$ cat config.mk
export PLATFORM = asap7
export DESIGN_NAME = rv_control_fsm_flat
export DESIGN_NICKNAME = d
export VERILOG_FILES = /design/src/rtl/rv_control_fsm_if.sv /design/src/rtl/rv_control_fsm.sv /design/src/flat_wrapper.sv
export SDC_FILE = /design/constraint.sdc
export NUM_CORES = 1
export LEC_CHECK = 0
export ABC_AREA = 1
export ABC_CLOCK_PERIOD_IN_PS = 570
export BUFFER_PORTS_ARGS = -buffer_cell BUFx4_ASAP7_75t_R
export CORE_ASPECT_RATIO = 0.8
export CORE_MARGIN = 1
export CORE_UTILIZATION = 40
export CORNER = BC
export DETAILED_ROUTE_END_ITERATION = 12
export GPL_ROUTABILITY_DRIVEN = 0
export SLEW_MARGIN = 25
export SYNTH_ARGS = -nofsm -noshare
export SYNTH_HDL_FRONTEND = slang
export SYNTH_SLANG_ARGS = --single-unit
$ cat constraint.sdc
# times in ps, capacitances in fF
create_clock -name clk -period 570 [get_ports clk]
set_input_delay 114 -clock clk [delete_from_list [all_inputs] [get_ports clk]]
set_output_delay 114 -clock clk [all_outputs]
set_load 2 [all_outputs]
$ cat src/rtl/rv_control_fsm_if.sv
// Control bundle between the RV32I multi-cycle controller and its datapath/memory.
// Latency: none, plain wires; the controller owns every output field.
// Backpressure: none; memory answers after a fixed MEM_READ_LATENCY.
interface rv_control_fsm_if;
  logic [31:0] mem_read_data;
  logic        branch_taken;
  logic [31:0] instr;
  logic        mem_addr_sel;
  logic        mem_write;
  logic        reg_write;
  logic        pc_write;
  logic [1:0]  pc_sel;
  logic [2:0]  imm_sel;
  logic        alu_src_a;
  logic        alu_src_b;
  logic [1:0]  alu_sub_sel;
  logic        alu_force_add;
  logic [1:0]  rdv_sel;
  logic [31:0] instret;
  logic        halt;

  // Controller side.
  modport master (
    input  mem_read_data, branch_taken,
    output instr, mem_addr_sel, mem_write, reg_write, pc_write, pc_sel, imm_sel,
           alu_src_a, alu_src_b, alu_sub_sel, alu_force_add, rdv_sel, instret, halt
  );

  // Datapath / memory side.
  modport slave (
    output mem_read_data, branch_taken,
    input  instr, mem_addr_sel, mem_write, reg_write, pc_write, pc_sel, imm_sel,
           alu_src_a, alu_src_b, alu_sub_sel, alu_force_add, rdv_sel, instret, halt
  );
endinterface

$ cat src/rtl/rv_control_fsm.sv
// Multi-cycle RV32I controller: fetch/decode/execute/mem/writeback over one memory port.
// Latency: branch L+3, ALU/LUI/AUIPC/JAL/JALR/store L+4, load 2L+5 cycles (L = MEM_READ_LATENCY).
// Backpressure: none; memory reads complete after a fixed L cycles, tracked by a wait counter.
module rv_control_fsm #(
  parameter int unsigned MEM_READ_LATENCY = 1
) (
  input logic              clk,
  input logic              reset,
  rv_control_fsm_if.master bus
);
  localparam logic [1:0] WAIT_INIT = 2'(MEM_READ_LATENCY - 1);

  localparam logic [6:0] OPC_LUI    = 7'b0110111;
  localparam logic [6:0] OPC_AUIPC  = 7'b0010111;
  localparam logic [6:0] OPC_JAL    = 7'b1101111;
  localparam logic [6:0] OPC_JALR   = 7'b1100111;
  localparam logic [6:0] OPC_BRANCH = 7'b1100011;
  localparam logic [6:0] OPC_LOAD   = 7'b0000011;
  localparam logic [6:0] OPC_STORE  = 7'b0100011;
  localparam logic [6:0] OPC_OPIMM  = 7'b0010011;
  localparam logic [6:0] OPC_OP     = 7'b0110011;

  typedef enum logic [2:0] {
    S_FETCH, S_FETCH_WAIT, S_DECODE, S_EXECUTE, S_MEM, S_MEM_WAIT, S_WRITEBACK, S_HALT
  } state_e;

  state_e      state_q, state_d;
  logic [31:0] instr_q, instr_d;
  logic [31:0] instret_q, instret_d;
  logic [1:0]  wait_q, wait_d;

  logic [6:0] opcode;
  logic [2:0] funct3;
  logic       rd_nonzero;
  assign opcode     = instr_q[6:0];
  assign funct3     = instr_q[14:12];
  assign rd_nonzero = |instr_q[11:7];

  logic       legal;
  logic [1:0] f3_sub_sel;
  logic [1:0] ex_sub_sel;
  logic [2:0] ex_imm_sel;
  logic       ex_src_a, ex_src_b, ex_force_add;

  logic       mem_addr_sel, mem_write, reg_write, pc_write, halt;
  logic [1:0] pc_sel, alu_sub_sel, rdv_sel;
  logic [2:0] imm_sel;
  logic       alu_src_a, alu_src_b, alu_force_add;

  // ALU/immediate selects implied by the opcode; held from EXECUTE until the instruction retires.
  always_comb begin
    case (funct3)
      3'b001, 3'b101: f3_sub_sel = 2'b10;
      3'b010, 3'b011: f3_sub_sel = 2'b01;
      default:        f3_sub_sel = 2'b00;
    endcase
    legal        = 1'b1;
    ex_sub_sel   = 2'b00;
    ex_imm_sel   = 3'b000;
    ex_src_a     = 1'b0;
    ex_src_b     = 1'b0;
    ex_force_add = 1'b0;
    case (opcode)
      OPC_OP:     ex_sub_sel = f3_sub_sel;
      OPC_OPIMM: begin
        ex_sub_sel = f3_sub_sel;
        ex_src_b   = 1'b1;
        ex_imm_sel = (f3_sub_sel == 2'b10) ? 3'b001 : 3'b000;
      end
      OPC_LOAD: begin
        ex_force_add = 1'b1;
        ex_src_b     = 1'b1;
      end
      OPC_STORE: begin
        ex_force_add = 1'b1;
        ex_src_b     = 1'b1;
        ex_imm_sel   = 3'b101;
      end
      OPC_AUIPC: begin
        ex_src_a     = 1'b1;
        ex_src_b     = 1'b1;
        ex_imm_sel   = 3'b011;
        ex_force_add = 1'b1;
      end
      OPC_JALR: begin
        ex_force_add = 1'b1;
        ex_src_b     = 1'b1;
      end
      OPC_BRANCH: begin
        ex_sub_sel = 2'b01;
        ex_imm_sel = 3'b100;
      end
      OPC_LUI, OPC_JAL: legal = 1'b1;
      default:          legal = 1'b0;  // includes SYSTEM (ECALL/EBREAK)
    endcase
  end

  // Next-state sequencing and Moore outputs (pc_sel in a branch EXECUTE follows branch_taken).
  always_comb begin
    state_d       = state_q;
    instr_d       = instr_q;
    instret_d     = instret_q;
    wait_d        = wait_q;
    mem_addr_sel  = 1'b0;
    mem_write     = 1'b0;
    reg_write     = 1'b0;
    pc_write      = 1'b0;
    halt          = 1'b0;
    pc_sel        = 2'b00;
    rdv_sel       = 2'b00;
    imm_sel       = 3'b000;
    alu_src_a     = 1'b0;
    alu_src_b     = 1'b0;
    alu_sub_sel   = 2'b00;
    alu_force_add = 1'b0;
    if (state_q inside {S_EXECUTE, S_MEM, S_MEM_WAIT, S_WRITEBACK}) begin
      imm_sel       = ex_imm_sel;
      alu_src_a     = ex_src_a;
      alu_src_b     = ex_src_b;
      alu_sub_sel   = ex_sub_sel;
      alu_force_add = ex_force_add;
    end
    case (state_q)
      S_FETCH: begin
        wait_d  = WAIT_INIT;
        state_d = S_FETCH_WAIT;
      end
      S_FETCH_WAIT: begin
        if (wait_q == 2'd0) begin
          instr_d = bus.mem_read_data;
          state_d = S_DECODE;
        end else begin
          wait_d = wait_q - 2'd1;
        end
      end
      S_DECODE: state_d = legal ? S_EXECUTE : S_HALT;
      S_EXECUTE: begin
        if (opcode == OPC_BRANCH) begin
          pc_write  = 1'b1;
          pc_sel    = bus.branch_taken ? 2'b01 : 2'b00;
          instret_d = instret_q + 32'd1;
          state_d   = S_FETCH;
        end else if (opcode == OPC_LOAD || opcode == OPC_STORE) begin
          state_d = S_MEM;
        end else begin
          state_d = S_WRITEBACK;
        end
      end
      S_MEM: begin
        mem_addr_sel = 1'b1;
        if (opcode == OPC_STORE) begin
          mem_write = 1'b1;
          pc_write  = 1'b1;
          instret_d = instret_q + 32'd1;
          state_d   = S_FETCH;
        end else begin
          wait_d  = WAIT_INIT;
          state_d = S_MEM_WAIT;
        end
      end
      S_MEM_WAIT: begin
        mem_addr_sel = 1'b1;
        if (wait_q == 2'd0) state_d = S_WRITEBACK;
        else                wait_d  = wait_q - 2'd1;
      end
      S_WRITEBACK: begin
        pc_write  = 1'b1;
        reg_write = rd_nonzero;
        instret_d = instret_q + 32'd1;
        state_d   = S_FETCH;
        case (opcode)
          OPC_LOAD: rdv_sel = 2'b01;
          OPC_JALR: begin
            rdv_sel = 2'b10;
            pc_sel  = 2'b10;
          end
          OPC_JAL: begin
            rdv_sel = 2'b10;
            pc_sel  = 2'b01;
            imm_sel = 3'b010;
          end
          OPC_LUI: begin
            rdv_sel = 2'b11;
            imm_sel = 3'b011;
          end
          default: rdv_sel = 2'b00;
        endcase
      end
      S_HALT:  halt = 1'b1;
      default: state_d = S_FETCH;
    endcase
  end

  // State registers; reset abandons any instruction in flight.
  always_ff @(posedge clk) begin
    if (reset) begin
      state_q   <= S_FETCH;
      instr_q   <= '0;
      instret_q <= '0;
      wait_q    <= '0;
    end else begin
      state_q   <= state_d;
      instr_q   <= instr_d;
      instret_q <= instret_d;
      wait_q    <= wait_d;
    end
  end

  assign bus.instr         = instr_q;
  assign bus.instret       = instret_q;
  assign bus.mem_addr_sel  = mem_addr_sel;
  assign bus.mem_write     = mem_write;
  assign bus.reg_write     = reg_write;
  assign bus.pc_write      = pc_write;
  assign bus.pc_sel        = pc_sel;
  assign bus.imm_sel       = imm_sel;
  assign bus.alu_src_a     = alu_src_a;
  assign bus.alu_src_b     = alu_src_b;
  assign bus.alu_sub_sel   = alu_sub_sel;
  assign bus.alu_force_add = alu_force_add;
  assign bus.rdv_sel       = rdv_sel;
  assign bus.halt          = halt;
endmodule

$ cat src/flat_wrapper.sv
// flat-port wrapper written by rule: the top's interface ports become plain ports
module rv_control_fsm_flat 
#(
  parameter int unsigned MEM_READ_LATENCY = 1
)
  (clk, reset, bus_mem_read_data, bus_branch_taken, bus_instr, bus_mem_addr_sel, bus_mem_write, bus_reg_write, bus_pc_write, bus_pc_sel, bus_imm_sel, bus_alu_src_a, bus_alu_src_b, bus_alu_sub_sel, bus_alu_force_add, bus_rdv_sel, bus_instret, bus_halt);
  rv_control_fsm_if bus_i ();
  input logic clk;
  input logic reset;
  input wire logic [$bits(bus_i.mem_read_data)-1:0] bus_mem_read_data;
  input wire logic [$bits(bus_i.branch_taken)-1:0] bus_branch_taken;
  output wire logic [$bits(bus_i.instr)-1:0] bus_instr;
  output wire logic [$bits(bus_i.mem_addr_sel)-1:0] bus_mem_addr_sel;
  output wire logic [$bits(bus_i.mem_write)-1:0] bus_mem_write;
  output wire logic [$bits(bus_i.reg_write)-1:0] bus_reg_write;
  output wire logic [$bits(bus_i.pc_write)-1:0] bus_pc_write;
  output wire logic [$bits(bus_i.pc_sel)-1:0] bus_pc_sel;
  output wire logic [$bits(bus_i.imm_sel)-1:0] bus_imm_sel;
  output wire logic [$bits(bus_i.alu_src_a)-1:0] bus_alu_src_a;
  output wire logic [$bits(bus_i.alu_src_b)-1:0] bus_alu_src_b;
  output wire logic [$bits(bus_i.alu_sub_sel)-1:0] bus_alu_sub_sel;
  output wire logic [$bits(bus_i.alu_force_add)-1:0] bus_alu_force_add;
  output wire logic [$bits(bus_i.rdv_sel)-1:0] bus_rdv_sel;
  output wire logic [$bits(bus_i.instret)-1:0] bus_instret;
  output wire logic [$bits(bus_i.halt)-1:0] bus_halt;
  assign bus_i.mem_read_data = bus_mem_read_data;
  assign bus_i.branch_taken = bus_branch_taken;
  assign bus_instr = bus_i.instr;
  assign bus_mem_addr_sel = bus_i.mem_addr_sel;
  assign bus_mem_write = bus_i.mem_write;
  assign bus_reg_write = bus_i.reg_write;
  assign bus_pc_write = bus_i.pc_write;
  assign bus_pc_sel = bus_i.pc_sel;
  assign bus_imm_sel = bus_i.imm_sel;
  assign bus_alu_src_a = bus_i.alu_src_a;
  assign bus_alu_src_b = bus_i.alu_src_b;
  assign bus_alu_sub_sel = bus_i.alu_sub_sel;
  assign bus_alu_force_add = bus_i.alu_force_add;
  assign bus_rdv_sel = bus_i.rdv_sel;
  assign bus_instret = bus_i.instret;
  assign bus_halt = bus_i.halt;
  rv_control_fsm #(.MEM_READ_LATENCY(MEM_READ_LATENCY)) u_core (.clk(clk), .reset(reset), .bus(bus_i));
endmodule
==> impl_metrics.json <==
{
  "clock-sinks": 69,
  "via_per_inst": 6.41,
  "slowest_delay_ps": 50,
  "row_count": 41,
  "p_int_mw": 0.530,
  "worstPathRequired_ps": 456,
  "worstSetupPathType": "flip-flop to output port",
  "cp-start-kind": "flip-flop",
  "gr-total-overflow": 0,
  "tritoncts": "built",
  "finalHoldViolations": 0,
  "seq_area_um2": 20.1,
  "diodes": 0,
  "final_cell_mix": "BUFx4, NAND2x1, INVx1",
  "max_slew.worst_pin.slew_ps": 214,
  "design_area_um2": 80.2,
  "ys_seq_area_frac": 0.310,
  "die-area_um2": 218,
  "yosysUniqueCellTypes": 31,
  "htreeDepth": 3,
  "hp-class": "flip-flop to flip-flop",
  "drt_iter0_markers": 86,
  "p_leak_nw": 50.2,
  "cp_top_family": "simple AND/OR/NAND/NOR gates",
  "ys.warnings.count": 1,
  "p_seq_frac": 0.345,
  "p_switching_mw": 0.338,
  "max_slew_margin": 0.330,
  "rsz0062_at_grt": "false",
  "min_period_ps": 417,
  "pwr-share-comb": 0.447,
  "postCtsSetupBuffers": 0,
  "holdBufCountCts": 0,
  "syn_avg_cell_area_um2": 0.119,
  "drt-pass1-iter-count": 4,
  "placed_cell_area_um2": 77.0,
  "wl_um": 1370,
  "final_net_count": 684,
  "status": "complete, no violations",
  "cts_resized": 0,
  "finalCritPeriodShare": 0.732,
  "cap_violations": 0,
  "clock_tree.root_cell": "BUFx4",
  "drt_drc_violations_left": 0,
  "start_util": 0.413,
  "crit_buf_inv": 1,
  "final_util": 0.510,
  "dpl.hpwl_um": 1060,
  "synthCells": 544,
  "drive_above_1_share": 0.355,
  "critPathCaptureType": "output port",
  "critPathMaxFanout": 31,
  "core-area_um2": 157,
  "final_common_cell": "BUFx4",
  "cp_slowest_cell": "NOR2x2",
  "setup_violations": 0,
  "netlist_area_um2": 65.0,
  "wl_per_cell_um": 1.87,
  "grt_pass1_wl_um": 2190,
  "port_buffers": 115,
  "ant_nets": 0,
  "cellPowerDensity_nw_per_um2": 10800,
  "grt_pass1_vias": 4466,
  "crit_chain": "NOR2x2, AND3x4, NAND2x2, OAI21x1, NAND2x2, NOR2x2, BUFx4",
  "skew_ps": 3.92,
  "irDropWorstVdd_mv": 4.22,
  "numCtsBuffers": 9,
  "fillCellCount": 865,
  "vias": 4720,
  "synth_fp_nets": 579,
  "synthToLayoutAreaGrowth_pct": 23.5,
  "cts_buffer_depth": 2,
  "p_sw_frac": 0.390,
  "multi_input_area_um2": 38.7,
  "p_clk_frac": 0.208,
  "path_clk_slew_ps": 22,
  "cp_data_arrival_time_ps": 303,
  "slew_violations": 0,
  "die_x_um": 16.2,
  "tns_ps": 0,
  "synth_seq_cells": 69,
  "ios": 116,
  "fmaxAchievable_mhz": 2400,
  "clk_latency_ps": 50,
  "die_h_um": 13.4,
  "track_usage": 0.0779,
  "grt_max_degree": 65
}
synthesized netlist by cell type:
cell type  instances  area, um2
OA211x2           32       3.73
AND4x1             7      0.714
XOR2x2            19       3.05
BUFx6f             4      0.583
AOI21x1           41       4.78
BUFx4f             1      0.117
AND3x1            18       1.57
NAND3x2            1      0.292
NAND2x1          105       9.19
NAND2x2            7       1.02
BUFx12f            1      0.262
AND3x4             2      0.408
OR4x1              9      0.919
XOR2x1             1      0.175
DFFHQNx1          69       20.1
AOI211x1           1      0.175
BUFx2             11      0.802
INVx2              8      0.467
NOR2x1            54       4.72
OR2x2              2      0.175
BUFx3              4      0.350
AND2x2            14       1.22
OA21x2             9      0.919
NOR3x1             8       1.28
NAND3x1            5      0.802
INVx3              1     0.0729
NOR2x2             6      0.875
AO21x1             5      0.437
AO32x1             1      0.117
OAI21x1           18       2.10
INVx1             80       3.50
per-layer routing:
| metal | GRT usage | vias to the layer above | wire [um] |
|---|---|---|---|
| M7 | 0 | - | 0 |
| M6 | 0 | 0 | 0 |
| M5 | 0.0270 | 0 | 70 |
| M4 | 0.0329 | 79 | 104 |
| M3 | 0.136 | 224 | 588 |
| M2 | 0.188 | 2476 | 609 |
| M1 | - | 1941 | - |
worst register-to-register path, delay by kind of cell, from the launching register on:
kind	cells	stage delay, ps
AO/OA/AOI/OAI	1	63
buffers and inverters	1	24
AND/OR/NAND/NOR	3	124
flip-flops	1	45
power groups by stage:
stage | clock network (mW) | logic [mW] | registers (mW)
3_5_place_dp | 0 | 0.389 | 0.307
5_1_grt | 0.189 | 0.409 | 0.303
3_3_place_gp | 0 | 0.388 | 0.307
4_1_cts | 0.183 | 0.391 | 0.300
2_1_floorplan | 0 | 0.320 | 0.300
6_report | 0.181 | 0.388 | 0.299
registers in the layout (all words and copies together), names as in the netlist:
| register | count |
|---|---|
| u_core.bus.instr | 32 |
| u_core.wait_q | 2 |
| u_core.state_q | 3 |
| u_core.bus.instret | 32 |
cell families (layout without fill, tap and decap cells):
logic type	after synthesis	after routing	share of synthesized area
compound gates	107	107	0.189
buf+inv	110	220	0.0947
flops	69	69	0.310
simple gates	238	238	0.357
xor+xnor	20	20	0.0496
path summary, 6_finish.rpt:
| kind | startpoint | slack, ps | depth (start not counted) | to |
|---|---|---|---|---|
| setup / recovery | u_core.bus.instr[0] | 153 | 7 | bus_pc_write |
| hold / removal | u_core.bus.instret[3] | 52 | 2 | u_core.bus.instret[3] |
| setup reg to reg | u_core.state_q[1] | 305 | 5 | u_core.bus.instr[27] |
| hold reg to reg | u_core.bus.instret[3] | 52 | 2 | u_core.bus.instret[3] |
per-stage QoR:
step	total power, mW	hold WS (ps)	setup slack [ps]	std cells
after floorplan	0.620	48.1	279	544
after global placement	0.695	50.3	219	720
after detailed placement	0.696	51.9	212	720
after CTS	0.873	52.4	156	736
after global routing	0.901	54.1	138	736
final	0.869	52.0	153	736
final cells by class:
class	instances	area share
Clock inverter	5	0.0182
Inverter	89	0.0503
Multi-Input combinational cell	365	0.482
Timing Repair Buffer	115	0.146
Tap cell	82	0.0298
Clock buffer	11	0.0224
Sequential cell	69	0.251
Power figures use the tool's default switching activity.
